$ cat src/rtl/disp_sched_pkg.sv
// rtl/disp_sched_pkg.sv - shared types and helpers for the display page scheduler
package disp_sched_pkg;

  typedef enum logic [1:0] {
    IDLE  = 2'd0,
    SHOW  = 2'd1,
    ALERT = 2'd2
  } sched_state_e;

  localparam logic [15:0] BLANK_DEFAULT = 16'h0000;
  localparam int MAX_SRC = 8;

  typedef struct packed {
    logic       found;
    logic [2:0] idx;
  } next_valid_t;

  // Round-robin search over cur+1 .. num_src-1, then 0 .. cur; cur itself is the last candidate
  function automatic next_valid_t next_valid(input logic [MAX_SRC-1:0] valid,
                                             input logic [2:0]         cur,
                                             input int                 num_src);
    next_valid_t res;
    int          cand;
    res = '0;
    // Walk from the farthest candidate back to the nearest so the nearest valid one wins
    for (int k = MAX_SRC; k >= 1; k--) begin
      if (k <= num_src) begin
        cand = (int'(cur) + k) % num_src;
        if (valid[cand]) begin
          res.found = 1'b1;
          res.idx   = 3'(cand);
        end
      end
    end
    return res;
  endfunction

endpackage

$ cat src/rtl/disp_dwell_timer.sv
// rtl/disp_dwell_timer.sv - loadable down-counter timing page dwell and alert hold
module disp_dwell_timer #(
  parameter int TW = 8
) (
  input  logic          clk,
  input  logic          rst,
  input  logic          load,
  input  logic [TW-1:0] load_val,
  output logic          expire
);

  logic [TW-1:0] cnt_q;
  logic [TW-1:0] cnt_d;

  // Load wins over counting; the count parks at zero until reloaded
  always_comb begin
    cnt_d = cnt_q;
    if (load) begin
      cnt_d = load_val;
    end else if (cnt_q != '0) begin
      cnt_d = cnt_q - TW'(1);
    end
  end

  // Count register
  always_ff @(posedge clk or posedge rst) begin
    if (rst) begin
      cnt_q <= '0;
    end else begin
      cnt_q <= cnt_d;
    end
  end

  // Pulses in the last counted cycle, as the count steps from 1 to 0, so that a
  // load of N places the following registered write exactly N cycles after the last one
  assign expire = (cnt_q == TW'(1));

endmodule

$ cat src/rtl/disp_page_scheduler.sv
// rtl/disp_page_scheduler.sv - round-robin page rotation with alert preemption for the 7-seg display
module disp_page_scheduler
  import disp_sched_pkg::*;
#(
  parameter int            NUM_SRC      = 4,
  parameter int            DW           = 16,
  parameter int            DWELL_CYCLES = 20_000_000,
  parameter int            ALERT_CYCLES = 30_000_000,
  parameter logic [DW-1:0] BLANK        = DW'(BLANK_DEFAULT)
) (
  input  logic                       clk,
  input  logic                       rst,
  input  logic [NUM_SRC*DW-1:0]      src_data,
  input  logic [NUM_SRC-1:0]         src_valid,
  input  logic [NUM_SRC-1:0]         src_upd,
  input  logic                       alert_req,
  input  logic [DW-1:0]              alert_data,
  output logic                       alert_ack,
  output logic [DW-1:0]              disp_data,
  output logic                       disp_we,
  output logic [$clog2(NUM_SRC)-1:0] page_idx,
  output logic                       alert_active
);

  localparam int PIW     = $clog2(NUM_SRC);
  localparam int MAX_CYC = (DWELL_CYCLES > ALERT_CYCLES) ? DWELL_CYCLES : ALERT_CYCLES;
  localparam int TW      = $clog2(MAX_CYC + 1);

  sched_state_e   state_q, state_d;
  logic [DW-1:0]  disp_data_q, disp_data_d;
  logic           disp_we_q, disp_we_d;
  logic           alert_ack_q, alert_ack_d;
  logic           alert_active_q, alert_active_d;
  logic [PIW-1:0] page_idx_q, page_idx_d;
  logic [PIW-1:0] saved_q, saved_d;

  logic           tmr_load;
  logic [TW-1:0]  tmr_val;
  logic           tmr_expire;

  logic [MAX_SRC-1:0] valid_ext;
  next_valid_t        nv_first, nv_page, nv_saved;
  logic               advance;
  logic               tgt_found;
  logic [PIW-1:0]     tgt_idx;

  assign valid_ext = MAX_SRC'(src_valid);
  assign nv_first  = next_valid(valid_ext, 3'(NUM_SRC - 1), NUM_SRC);
  assign nv_page   = next_valid(valid_ext, 3'(page_idx_q), NUM_SRC);
  assign nv_saved  = next_valid(valid_ext, 3'(saved_q), NUM_SRC);

  // Decide whether the shown page changes this cycle and which page comes next
  always_comb begin
    advance   = 1'b0;
    tgt_found = 1'b0;
    tgt_idx   = page_idx_q;
    case (state_q)
      IDLE: begin
        advance   = |src_valid;
        tgt_found = nv_first.found;
        tgt_idx   = PIW'(nv_first.idx);
      end
      SHOW: begin
        advance   = tmr_expire || !src_valid[page_idx_q];
        tgt_found = nv_page.found;
        tgt_idx   = PIW'(nv_page.idx);
      end
      ALERT: begin
        advance = tmr_expire;
        if (src_valid[saved_q]) begin
          tgt_found = 1'b1;
          tgt_idx   = saved_q;
        end else begin
          tgt_found = nv_saved.found;
          tgt_idx   = PIW'(nv_saved.idx);
        end
      end
      default: ;
    endcase
  end

  // Next register values: alert entry beats a page advance, which beats a data refresh
  always_comb begin
    state_d        = state_q;
    disp_data_d    = disp_data_q;
    disp_we_d      = 1'b0;
    page_idx_d     = page_idx_q;
    alert_ack_d    = 1'b0;
    alert_active_d = alert_active_q;
    saved_d        = saved_q;
    tmr_load       = 1'b0;
    tmr_val        = '0;
    if (state_q != ALERT && alert_req) begin
      state_d        = ALERT;
      saved_d        = page_idx_q;
      disp_data_d    = alert_data;
      disp_we_d      = 1'b1;
      alert_ack_d    = 1'b1;
      alert_active_d = 1'b1;
      tmr_load       = 1'b1;
      tmr_val        = TW'(ALERT_CYCLES);
    end else if (advance) begin
      alert_active_d = 1'b0;
      disp_we_d      = 1'b1;
      tmr_load       = 1'b1;
      if (tgt_found) begin
        state_d     = SHOW;
        page_idx_d  = tgt_idx;
        disp_data_d = src_data[int'(tgt_idx)*DW +: DW];
        tmr_val     = TW'(DWELL_CYCLES);
      end else begin
        // Nothing left to show: blank the display and park the timer at zero
        state_d     = IDLE;
        disp_data_d = BLANK;
      end
    end else if (state_q == SHOW && src_upd[page_idx_q]) begin
      disp_we_d   = 1'b1;
      disp_data_d = src_data[int'(page_idx_q)*DW +: DW];
    end
  end

  // Scheduler state and registered outputs
  always_ff @(posedge clk or posedge rst) begin
    if (rst) begin
      state_q        <= IDLE;
      disp_data_q    <= BLANK;
      disp_we_q      <= 1'b0;
      page_idx_q     <= '0;
      alert_ack_q    <= 1'b0;
      alert_active_q <= 1'b0;
      saved_q        <= '0;
    end else begin
      state_q        <= state_d;
      disp_data_q    <= disp_data_d;
      disp_we_q      <= disp_we_d;
      page_idx_q     <= page_idx_d;
      alert_ack_q    <= alert_ack_d;
      alert_active_q <= alert_active_d;
      saved_q        <= saved_d;
    end
  end

  disp_dwell_timer #(
    .TW(TW)
  ) u_timer (
    .clk     (clk),
    .rst     (rst),
    .load    (tmr_load),
    .load_val(tmr_val),
    .expire  (tmr_expire)
  );

  assign disp_data    = disp_data_q;
  assign disp_we      = disp_we_q;
  assign page_idx     = page_idx_q;
  assign alert_ack    = alert_ack_q;
  assign alert_active = alert_active_q;

endmodule

$ cat config.mk
export PLATFORM = asap7
export DESIGN_NAME = disp_page_scheduler
export DESIGN_NICKNAME = d
export VERILOG_FILES = /design/src/rtl/disp_sched_pkg.sv /design/src/rtl/disp_dwell_timer.sv /design/src/rtl/disp_page_scheduler.sv
export SDC_FILE = /design/constraint.sdc
export NUM_CORES = 1
export LEC_CHECK = 0
export CORE_MARGIN = 3
export CORE_UTILIZATION = 50
export CORNER = WC
export CTS_CLUSTER_SIZE = 10
export DETAILED_ROUTE_END_ITERATION = 7
export DONT_BUFFER_PORTS = 1
export PLACE_DENSITY = 0.7
export SETUP_SLACK_MARGIN = 10.0
export SYNTH_ARGS = -nofsm -noshare
export SYNTH_HDL_FRONTEND = slang
export SYNTH_SLANG_ARGS = --single-unit
$ cat constraint.sdc
# times in ps, capacitances in fF
create_clock -name clk -period 546 [get_ports clk]
set_clock_uncertainty 15 [all_clocks]
set_input_delay 27.3 -clock clk [delete_from_list [all_inputs] [get_ports clk]]
set_output_delay 27.3 -clock clk [all_outputs]
set_load 1 [all_outputs]
==> run metrics, run 1 <==
Peak VDD IR a little over 3 mV; critical path endpoint category flop; Placeable Area roughly 160 um^2; number of buffers created by CTS 5; min cycle time layout 557 ps; register bit count reported by yosys 49; area growth from synthesis to layout 11.8%; top-level I/O count between 100 and 150; Relative slew margins around 25%; Total Power Consumption roughly 840 uW; post-place setup slack ~3.8 ps; CTS HTree Levels 2; Hold Path Class input pin to flop; Final Hold Vio Count 0; Final Net Count between 800 and 900; worst-case clock buffer depth 2; Avg Cell Area, Syn 0.126 um^2; Cells on Worst Hold Path 3; CTS root buffer BUFx4_ASAP7_75t_R; CP cell instances BUFx5, AND2x2, BUFx6f, OA211x2, OA31x2, OA33x2; cell area after synthesis 83.3 um^2; drc violations 0; gate family responsible for the most delay along the worst path buffers and inverters; fraction of synthesized cell area taken by the top area cell type approximately 22%; instance area at placement 87.0 um^2; worst r2r dst disp_data[13]; classification of the worst setup path flop to flop; cell accounting for the most synthesized area DFFASRHQNx1_ASAP7_75t_R; total wire length ~2700 um; Netlist cell types 37; Port-buffer cells 0; worst-case register-to-register setup slack -11 ps; DR vias/cell 8.73; violated checks setup timing; stages on the worst setup path 6; power per cell area between 9000 and 10000 nW/um^2; Fmax ~1.8 GHz; clock latency at the later pin of the worst-skew pair 89 ps; TritonRoute pass-1 iters 4; fraction of final layout cells sized beyond drive strength 1 between 40% and 50%; Tcrit/Tclk final 102%; wire length of the first global-routing pass 3890 um; register cell area after layout approximately 19 um^2; Antenna Diode Count 0; category of the worst setup path launch point flop; RSZ-0062 raised after global routing true; adder-cell area share of the yosys netlist 0%; post-synthesis sequential area ratio between 20 and 25%; leading cell types in the layout, fill and taps excluded 101 x BUFx2_ASAP7_75t_R, 76 x AND2x2_ASAP7_75t_R, 64 x OA211x2_ASAP7_75t_R; main area contributors after synthesis DFFASRHQNx1_ASAP7_75t_R 22%, OA211x2_ASAP7_75t_R 8.8%, OA31x2_ASAP7_75t_R 8.7%; combinational family with the most area after synthesis compound AO/OA/AOI/OAI gates; required time of the worst setup path 594 ps; detailed-route via count 7507; Synth Instances around 660; number of global-route vias before repair 6484; RePlAce Congestion approximately 0.57; post-detail-place hpwl about 1900 um; Post-Layout Cell Count 860; number of maximum-capacitance constraint violations 0; hold path startpoint src_data[37]; overall overflow remaining after global route 0; average wire per standard cell around 3.1 um; xor/xnor share of the synthesized area about 3.5%; post-route antenna net violation count 0; buffer and inverter count on the worst path 2; slowest library cell on the worst path DFFASRHQNx1_ASAP7_75t_R; DR iter-0 viols 275; crit path setup slack, layout -11.5 ps; synthesized-area fraction occupied by and/or/nand/nor cells between 20% and 30%; cell area after layout between 90 and 100 um^2; Worst R2R Path Depth 6; cell leakage power between 900 and 1000 nW; Sink Count 49; Worst-Margin Slew ~240 ps; dpl cells just under 800; Filler cells around 850; total area of multi-input combinational cells roughly 56 um^2; Clk pin slew, worst setup/hold paths ~49 ps; CTS tree done; maximum number of pins on one net before global-route repair 68; launch instance of the worst register-to-register path page_idx[0]; area of the die 357 um^2; Compound-Gate Fraction of Synth Area roughly two fifths; Pins Over Slew Limit 0; global-route usage over all layers around 8.5%; most common cell after layout, fill and taps aside BUFx2_ASAP7_75t_R; run status complete, but fails checks; Critical path origin page_idx[0]; effective utilization at floorplan between 50% and 60%; CP max FO between 60 and 70; signal arrival time at the worst endpoint 605 ps; final count of negative-setup-slack endpoints 15; Die Height ~19 um; Die X around 19 um; Max stage delay on crit path between 100 and 150 ps; Synth Warn # 1; minimum hold slack between 2 and 2.5 ps; worst-case hold path end point disp_data[5]; count of standard-cell rows 46
per-stage QoR:
step	TNS (ps)	util, %
after floorplan	0	-
after global placement	0	54.5
after detailed placement	0	54.5
after CTS	0	57.4
after global routing	-2.92	58.3
final	-132	58.3
flip-flops by register name, summed over array words and instances (netlist names):
register and flops:
alert_ack 1, disp_data 16, saved_q 2, state_q 2
page_idx 2, u_timer.cnt_q 25, disp_we 1
cells by family (layout without fill, tap and decap cells):
kind of cell / count (synthesis) / in the layout
XOR/XNOR: 18 / 18
AND/OR/NAND/NOR: 201 / 201
other: 1 / 49
AO/OA/AOI/OAI: 255 / 256
flip-flops: 49 / 49
buffers and inverters: 137 / 195
how the worst max path moves through the flow:
stage                         end  slack, ps
floorplan           disp_data[11]         11
global placement     disp_data[0]          9
detailed placement   disp_data[0]          4
CTS                  disp_data[3]          7
global route        disp_data[13]         -2
finish              disp_data[13]        -11
repair_timing:
action                     4_1_cts  5_1_grt
hold endpoints to repair        48        4
hold buffers                    47        4
gates cloned                     1        1
setup buffers                    2        6
pin swaps                        2        2
setup endpoints to repair       17       18
resized for setup                0       13
area by class of cell:
cell class | count | area share [%]
clock inverters | 3 | 0.564
repair inverters | 1 | 0.0470
inverters | 67 | 3.32
tie cells | 49 | 2.30
multi-input cells | 475 | 59.8
well taps | 92 | 2.88
repair buffers | 119 | 10.6
clock buffers | 5 | 0.548
flip-flops and latches | 49 | 19.9
cell usage after synthesis:
cell and instances:
INVx3_ASAP7_75t_R 1, OR4x1_ASAP7_75t_R 1, AO31x2_ASAP7_75t_R 1, AOI22x1_ASAP7_75t_R 2, OA21x2_ASAP7_75t_R 16, TIEHIx1_ASAP7_75t_R 1
AND3x1_ASAP7_75t_R 47, OA31x2_ASAP7_75t_R 33, NAND3x1_ASAP7_75t_R 1, OAI22x1_ASAP7_75t_R 1, BUFx6f_ASAP7_75t_R 7, OA33x2_ASAP7_75t_R 16
OR3x1_ASAP7_75t_R 2, AO21x1_ASAP7_75t_R 26, NAND2x1_ASAP7_75t_R 52, XNOR2x2_ASAP7_75t_R 17, INVx1_ASAP7_75t_R 61, OA211x2_ASAP7_75t_R 63
NOR2x1_ASAP7_75t_R 3, XOR2x2_ASAP7_75t_R 1, OR2x2_ASAP7_75t_R 7, BUFx2_ASAP7_75t_R 50, AO22x2_ASAP7_75t_R 1, BUFx3_ASAP7_75t_R 9
INVx2_ASAP7_75t_R 5, BUFx12f_ASAP7_75t_R 4, AOI221x1_ASAP7_75t_R 7, AND5x1_ASAP7_75t_R 5, OAI21x1_ASAP7_75t_R 18, AO211x2_ASAP7_75t_R 7
AND2x2_ASAP7_75t_R 77, DFFASRHQNx1_ASAP7_75t_R 49, AO221x1_ASAP7_75t_R 2, AOI21x1_ASAP7_75t_R 10, OR5x1_ASAP7_75t_R 1, AO32x1_ASAP7_75t_R 52
AND4x1_ASAP7_75t_R 5
where the power goes:
part,switching [mW],leakage [nW],internal (mW)
clock,0.0328,13.4,0.0162
combinational,0.320,829,0.312
sequential,0.0203,115,0.138
total,0.373,957,0.466
worst register-to-register path, delay by kind of cell (launching register included):
kind	cells	stage delay, ps
simple gates	1	133
compound gates	3	131
buf+inv	2	150
flops	1	103
layer usage:
metal | wire length, um | part of all wire (%) | up-vias | track usage (%)
M7 | 0 | 0 | - | 0
M2 | 837 | 31 | 4009 | 17.9
M1 | - | - | 2623 | -
M5 | 158 | 5.9 | 6 | 3.34
M3 | 1220 | 45 | 760 | 16.0
M4 | 469 | 17 | 109 | 4.20
M6 | 0 | 0 | 0 | 0
(Power assumes the default switching activity.)
==> run 2: changes to the inputs <==
==> constraint.sdc (replaced) <==
# times in ps, capacitances in fF
create_clock -name clk -period 546 [get_ports clk]
set_clock_uncertainty 15 [all_clocks]
set_input_delay 27.3 -clock clk [delete_from_list [all_inputs] [get_ports clk]]
set_output_delay 27.3 -clock clk [all_outputs]
set_load 0.5 [all_outputs]
==> run 2 against run 1 <==
Against the previous run:
- the run still ends with setup timing unresolved
- design area increased by 1.8%
- global-route usage about the same
- combinational power increased by 2%
- flip-flop and latch count unchanged
- sequential share of layout area decreased by 0.35 points
- non-clock buffer count increased by 14
- wire length increased by 2.3%
- count of clock-buffer cells in the layout unchanged
- die area unchanged
- first-iteration DRC count decreased by 13%
- maximum frequency increased by 1.5%
- core utilization increased by 1.0 points
- critical endpoint is now disp_data[1]
==> run metrics, run 2 (synthesis results as in run 1) <==
required time of the worst setup path 595 ps (was 594 ps); Antenna Diode Count 0 (unchanged); Critical path origin page_idx[1] (was page_idx[0]); Post-Layout Cell Count 874 (was 860); global-route track usage on M2 17.1% (was 17.9%); Sink Count 49 (unchanged); Placeable Area 160 um^2 (unchanged); classification of the worst setup path flop to flop (unchanged); min cycle time layout 549 ps (was 557 ps); M3 usage in global routing 16.0% (about the same); Peak VDD IR 3.28 mV (was 3.09 mV); power per cell area 9010 nW/um^2 (was 9020 nW/um^2); Clk pin slew, worst setup/hold paths 52 ps (was 49 ps); average wire per standard cell 3.15 um (was 3.12 um); launch instance of the worst register-to-register path page_idx[1] (was page_idx[0]); CP max FO 6 (was 67); post-detail-place hpwl 1940 um (was 1910 um); Filler cells 832 (was 853); detailed-route via count 7587 (was 7507); area growth from synthesis to layout 13.8% (was 11.8%); global-route usage over all layers 8.54% (was 8.49%); register with the most flip-flops u_timer.cnt_q (unchanged); DR iter-0 viols 238 (was 275); Worst-Margin Slew 237 ps (was 241 ps); category of the worst setup path launch point flop (unchanged); Port-buffer cells 0 (unchanged); Final Hold Vio Count 0 (unchanged); dpl cells 794 (was 791); wire length of the first global-routing pass 3900 um (was 3890 um); drc violations 0 (unchanged); signal arrival time at the worst endpoint 598 ps (was 605 ps); slowest library cell on the worst path DFFASRHQNx1_ASAP7_75t_R (unchanged); post-place setup slack 5.89 ps (was 3.78 ps); GRT M4 Usage 5.15% (was 4.20%); maximum number of pins on one net before global-route repair 68 (unchanged); overall overflow remaining after global route 0 (unchanged); Pins Over Slew Limit 0 (unchanged); buffer and inverter count on the worst path 3 (was 2); leading cell types in the layout, fill and taps excluded 101 x BUFx2_ASAP7_75t_R, 75 x AND2x2_ASAP7_75t_R, 65 x OA211x2_ASAP7_75t_R (was 101 x BUFx2_ASAP7_75t_R, 76 x AND2x2_ASAP7_75t_R, 64 x OA211x2_ASAP7_75t_R); Tcrit/Tclk final 101% (was 102%); clock latency at the later pin of the worst-skew pair 90 ps (was 89 ps); RSZ-0062 raised after global routing true (unchanged); total wire length 2750 um (was 2690 um); gate family responsible for the most delay along the worst path compound AO/OA/AOI/OAI gates (was buffers and inverters); DR vias/cell 8.68 (was 8.73); global route hottest layer M2 (unchanged); Max stage delay on crit path 116 ps (was 103 ps); TritonRoute pass-1 iters 4 (unchanged); CTS tree done (unchanged); run status complete, but fails checks (unchanged); Relative slew margins 26.0% (was 24.5%); effective utilization at floorplan 52.2% (unchanged); critical path endpoint category flop (unchanged); crit path setup slack, layout -3.07 ps (was -11.5 ps); cell leakage power 990 nW (was 957 nW); top-level I/O count 112 (unchanged); area of the die 357 um^2 (unchanged); number of maximum-capacitance constraint violations 0 (unchanged); RePlAce Congestion 0.559 (was 0.565); flip-flop count of the largest register, all copies and words added 25 (unchanged); Die Height 18.9 um (unchanged); Hold Path Class input pin to flop (unchanged); CP cell instances BUFx6f, AND2x4, AO21x1, AO21x1, BUFx3, AOI22x1, BUFx3, AO32x1, OA31x2, OA33x2 (was BUFx5, AND2x2, BUFx6f, OA211x2, OA31x2, OA33x2); final count of negative-setup-slack endpoints 3 (was 15); Fmax 1.82 GHz (was 1.79 GHz); Final Net Count 872 (was 858); fraction of final layout cells sized beyond drive strength 1 50.6% (was 49.9%); CTS HTree Levels 2 (unchanged); count of standard-cell rows 46 (unchanged); violated checks setup timing (unchanged); number of global-route vias before repair 6539 (was 6484); most common cell after layout, fill and taps aside BUFx2_ASAP7_75t_R (unchanged); post-route antenna net violation count 0 (unchanged); hold path startpoint alert_data[5] (was src_data[37]); Die X 18.9 um (unchanged); worst-case clock buffer depth 2 (unchanged); number of buffers created by CTS 5 (unchanged); CTS root buffer BUFx4_ASAP7_75t_R (unchanged)
## run 2: cell types whose count changed in the layout (fill, tap and decap cells not counted)
cell                      delta
OR5x2_ASAP7_75t_R            -1
BUFx6f_ASAP7_75t_R           +7
INVx1_ASAP7_75t_R            -1
OR5x1_ASAP7_75t_R            +1
BUFx12f_ASAP7_75t_R          -2
AND2x4_ASAP7_75t_R           +1
OA211x2_ASAP7_75t_R          +1
BUFx3_ASAP7_75t_R            +7
NAND2x1_ASAP7_75t_R          +1
NAND2x2_ASAP7_75t_R          -1
INVx3_ASAP7_75t_R            -1
BUFx4f_ASAP7_75t_R           +2
CKINVDCx5p33_ASAP7_75t_R     +1
AND2x2_ASAP7_75t_R           -1
## run 2: metrics by stage
stage	hold slack [ps]	instance area [um^2]	TNS, ps	power [mW]	utilization (%)
2_1_floorplan	73.5	85.8	0	0.688	-
3_3_place_gp	37.4	87.2	0	0.751	54.6
3_5_place_dp	38.5	87.2	0	0.761	54.6
4_1_cts	0.232	92.6	0	0.822	58.0
5_1_grt	0.685	94.8	-78.9	0.880	59.4
6_report	3.08	94.8	-4.49	0.854	59.4
## run 2: layer usage
metal  vias up  wire [um]
M7           -          0
M1        2654          -
M2        4059        806
M5           0        185
M3         768       1230
M4         106        522
M6           0          0
## run 2: worst paths after layout
check                               endpoint  slack, ps  cells after the start
setup / recovery                disp_data[1]         -3                     10
min in group asynchronous  u_timer.cnt_q[17]         17                      5
max in group asynchronous  u_timer.cnt_q[12]        396                      5
setup reg to reg                disp_data[1]         -3                     10
hold reg to reg                   saved_q[0]        102                      2
hold / removal                  disp_data[5]          3                      3
## run 2: repair_timing
action,4_1_cts,5_1_grt
resized for setup,2,21
gates cloned,1,5
pin swaps,3,12
endpoints found under the hold margin,48,2
endpoints found under the setup margin,18,19
setup buffers,2,10
hold buffers,51,3
## run 2: worst min-delay path, delay by kind of cell
| family | cells | cell delay, ps |
|---|---|---|
| AOI/OAI and AO/OA | 2 | 86 |
| buffers and inverters | 1 | 25 |
## run 2: area by class of cell
class                   count  area, um^2  share of cell area, %
tie cells                  49        2.14                   2.26
clock buffers               5       0.510                  0.538
multi-input cells         476        55.8                   58.9
well taps                  92        2.68                   2.83
inverters                  67        3.09                   3.26
flip-flops and latches     49        18.6                   19.6
repair buffers            133        11.2                   11.8
clock inverters             3       0.773                  0.815
## run 2: where the power goes
group | internal (mW) | leakage [nW] | switching [mW]
Sequential | 0.138 | 115 | 0.0195
Combinational | 0.323 | 860 | 0.322
Clock | 0.0168 | 14.3 | 0.0338
==> run 3: changes to the inputs <==
==> constraint.sdc (replaced) <==
# times in ps, capacitances in fF
create_clock -name clk -period 546 [get_ports clk]
set_clock_uncertainty 15 [all_clocks]
set_input_delay 27.3 -clock clk [delete_from_list [all_inputs] [get_ports clk]]
set_output_delay 27.3 -clock clk [all_outputs]
set_load 5 [all_outputs]
==> run 3 against run 2 <==
Against the previous run:
- the run now ends clean
- via count barely moved
- register-to-register slack improved by 8 ps
- sequential share of layout area rose by 0.082 points
- power rose by 2.4%
- design area fell by 0.42%
- final cell count rose by 1.0%
- hold slack got worse by 0.67 ps
- flip-flop and latch count did not move
- non-clock buffer count rose by 10
- die area did not move
- critical path depth fell by 1
- critical path type unchanged
- highest routed layer is now M6
==> run metrics, run 3 (synthesis results as in run 1) <==
dpl cells 801 (was 794); area of the die 357 um^2 (unchanged); number of global-route vias before repair 6535 (was 6539); CTS root buffer BUFx4_ASAP7_75t_R (unchanged); instance area at placement 87.7 um^2 (was 87.2 um^2); area growth from synthesis to layout 13.3% (was 13.8%); CTS tree done (unchanged); post-route antenna net violation count 0 (unchanged); post-detail-place hpwl 1870 um (was 1940 um); Die X 18.9 um (unchanged); wire length of the first global-routing pass 3830 um (was 3900 um); CTS HTree Levels 2 (unchanged); top-level I/O count 112 (unchanged); flip-flop count of the largest register, all copies and words added 25 (unchanged); Antenna Diode Count 0 (unchanged); DR iter-0 viols 292 (was 238); number of buffers created by CTS 5 (unchanged); signal arrival time at the worst endpoint 592 ps (was 598 ps); overall overflow remaining after global route 0 (unchanged); Peak VDD IR 3.58 mV (was 3.28 mV); average wire per standard cell 3.00 um (was 3.15 um); TritonRoute pass-1 iters 4 (unchanged); DR vias/cell 8.59 (was 8.68); CP max FO 19 (was 6); min cycle time layout 541 ps (was 549 ps); Final Hold Vio Count 0 (unchanged); number of maximum-capacitance constraint violations 0 (unchanged); Port-buffer cells 0 (unchanged); Pins Over Slew Limit 0 (unchanged); most common cell after layout, fill and taps aside BUFx2_ASAP7_75t_R (unchanged); maximum number of pins on one net before global-route repair 61 (was 68); Placeable Area 160 um^2 (unchanged); run status finished, final reports clean (was complete, but fails checks); Relative slew margins 24.1% (was 26.0%); Sink Count 49 (unchanged); detailed-route via count 7581 (was 7587); clock latency at the later pin of the worst-skew pair 90 ps (about the same); Post-Layout Cell Count 883 (was 874); total wire length 2650 um (was 2750 um); Die Height 18.9 um (unchanged); classification of the worst setup path flop to flop (unchanged); required time of the worst setup path 597 ps (was 595 ps); cell area after layout 94.4 um^2 (was 94.8 um^2); Final Net Count 881 (was 872); register with the most flip-flops u_timer.cnt_q (unchanged); final count of negative-setup-slack endpoints 0 (was 3); global-route usage over all layers 8.36% (was 8.54%); effective utilization at floorplan 52.2% (unchanged); count of standard-cell rows 46 (unchanged); critical path endpoint category flop (unchanged); drc violations 0 (unchanged); Total Power Consumption 875 uW (was 854 uW); RePlAce Congestion 0.561 (was 0.559); Fmax 1.85 GHz (was 1.82 GHz); Tcrit/Tclk final 99.1% (was 101%); leading cell types in the layout, fill and taps excluded 120 x BUFx2_ASAP7_75t_R, 75 x AND2x2_ASAP7_75t_R, 64 x OA211x2_ASAP7_75t_R (was 101 x BUFx2_ASAP7_75t_R, 75 x AND2x2_ASAP7_75t_R, 65 x OA211x2_ASAP7_75t_R); Hold Path Class input pin to flop (unchanged); Worst-Margin Slew 243 ps (was 237 ps); power per cell area 9270 nW/um^2 (was 9010 nW/um^2); RSZ-0062 raised after global routing true (unchanged); category of the worst setup path launch point flop (unchanged); fraction of final layout cells sized beyond drive strength 1 50.9% (was 50.6%); cell leakage power 983 nW (was 990 nW); Clk pin slew, worst setup/hold paths 50 ps (was 52 ps); worst-case clock buffer depth 2 (unchanged)
[run 3: changes by cell type in the layout (fill, tap and decap cells not counted)]
cell and change:
AND5x1_ASAP7_75t_R +1, INVx6_ASAP7_75t_R +1, BUFx3_ASAP7_75t_R -5, BUFx6f_ASAP7_75t_R -4, INVx8_ASAP7_75t_R +1, NAND2x2_ASAP7_75t_R -1, CKINVDCx6p67_ASAP7_75t_R -1, OA211x2_ASAP7_75t_R -1
NAND2x1_ASAP7_75t_R +1, CKINVDCx5p33_ASAP7_75t_R -1, AND5x2_ASAP7_75t_R -1, BUFx2_ASAP7_75t_R +19
[run 3: through the flow]
step | util (%) | hold WS, ps | setup TNS (ps) | worst slack [ps]
6_report | 59.1 | 2.41 | 0 | 4.79
5_1_grt | 59.1 | 0.180 | -32.8 | -5.13
4_1_cts | 58.2 | 0.218 | 0 | 10.5
3_5_place_dp | 55.0 | 37.2 | 0 | 0.849
3_3_place_gp | 55.0 | 36.2 | 0 | 0.855
2_1_floorplan | - | 73.5 | -37.9 | -4.21
[run 3: timing repair]
item / in CTS / in global routing
hold endpoints to repair: 44 / 7
gates resized for setup: 2 / 10
setup buffers: 2 / 7
endpoints found under the setup margin: 16 / 20
gates cloned: 1 / 1
hold buffers: 55 / 8
pin swaps: 1 / 2
[run 3: worst max-delay path, cell delays in order (launching register included)]
cell,delay (ps)
DFFASRHQNx1_ASAP7_75t_R,112
BUFx6f_ASAP7_75t_R,45
NAND2x1_ASAP7_75t_R,23
OA21x2_ASAP7_75t_R,33
OA211x2_ASAP7_75t_R,48
AO22x2_ASAP7_75t_R,62
BUFx6f_ASAP7_75t_R,47
AND3x1_ASAP7_75t_R,43
OA31x2_ASAP7_75t_R,46
OA33x2_ASAP7_75t_R,38
[run 3: final cells by class]
class,count,area (um^2)
Clock buffer,5,0.510
Clock inverter,3,0.365
Fill cell,820,65.2
Inverter,67,3.09
Multi-Input combinational cell,475,55.4
Sequential cell,49,18.6
Tap cell,92,2.68
Tie cell,49,2.14
Timing Repair Buffer,143,11.6
[run 3: final timing paths]
kind / startpoint / to / slack (ps) / depth (start not counted)
max in group asynchronous: rst / page_idx[0] / 411 / 5
min: alert_data[3] / disp_data[3] / 2 / 3
min reg2reg: saved_q[0] / saved_q[0] / 100 / 2
max reg2reg: page_idx[0] / disp_data[14] / 5 / 9
min in group asynchronous: rst / u_timer.cnt_q[0] / 21 / 5
max: page_idx[0] / disp_data[14] / 5 / 9
[run 3: where the power goes]
| group | leakage (nW) | switching [mW] | internal (mW) |
|---|---|---|---|
| logic | 853 | 0.347 | 0.317 |
| registers | 115 | 0.0207 | 0.138 |
| clock network | 15.0 | 0.0340 | 0.0168 |
[run 3: layer usage]
layer | track usage, % | wire length (um) | up-vias | share of wire [%]
M7 | 0 | 0 | - | 0
M6 | 0 | 5 | 0 | 0.19
M2 | 17.2 | 789 | 4053 | 30
M5 | 2.74 | 137 | 4 | 5.2
M3 | 16.0 | 1190 | 767 | 45
M4 | 4.84 | 530 | 88 | 20
M1 | - | - | 2669 | -
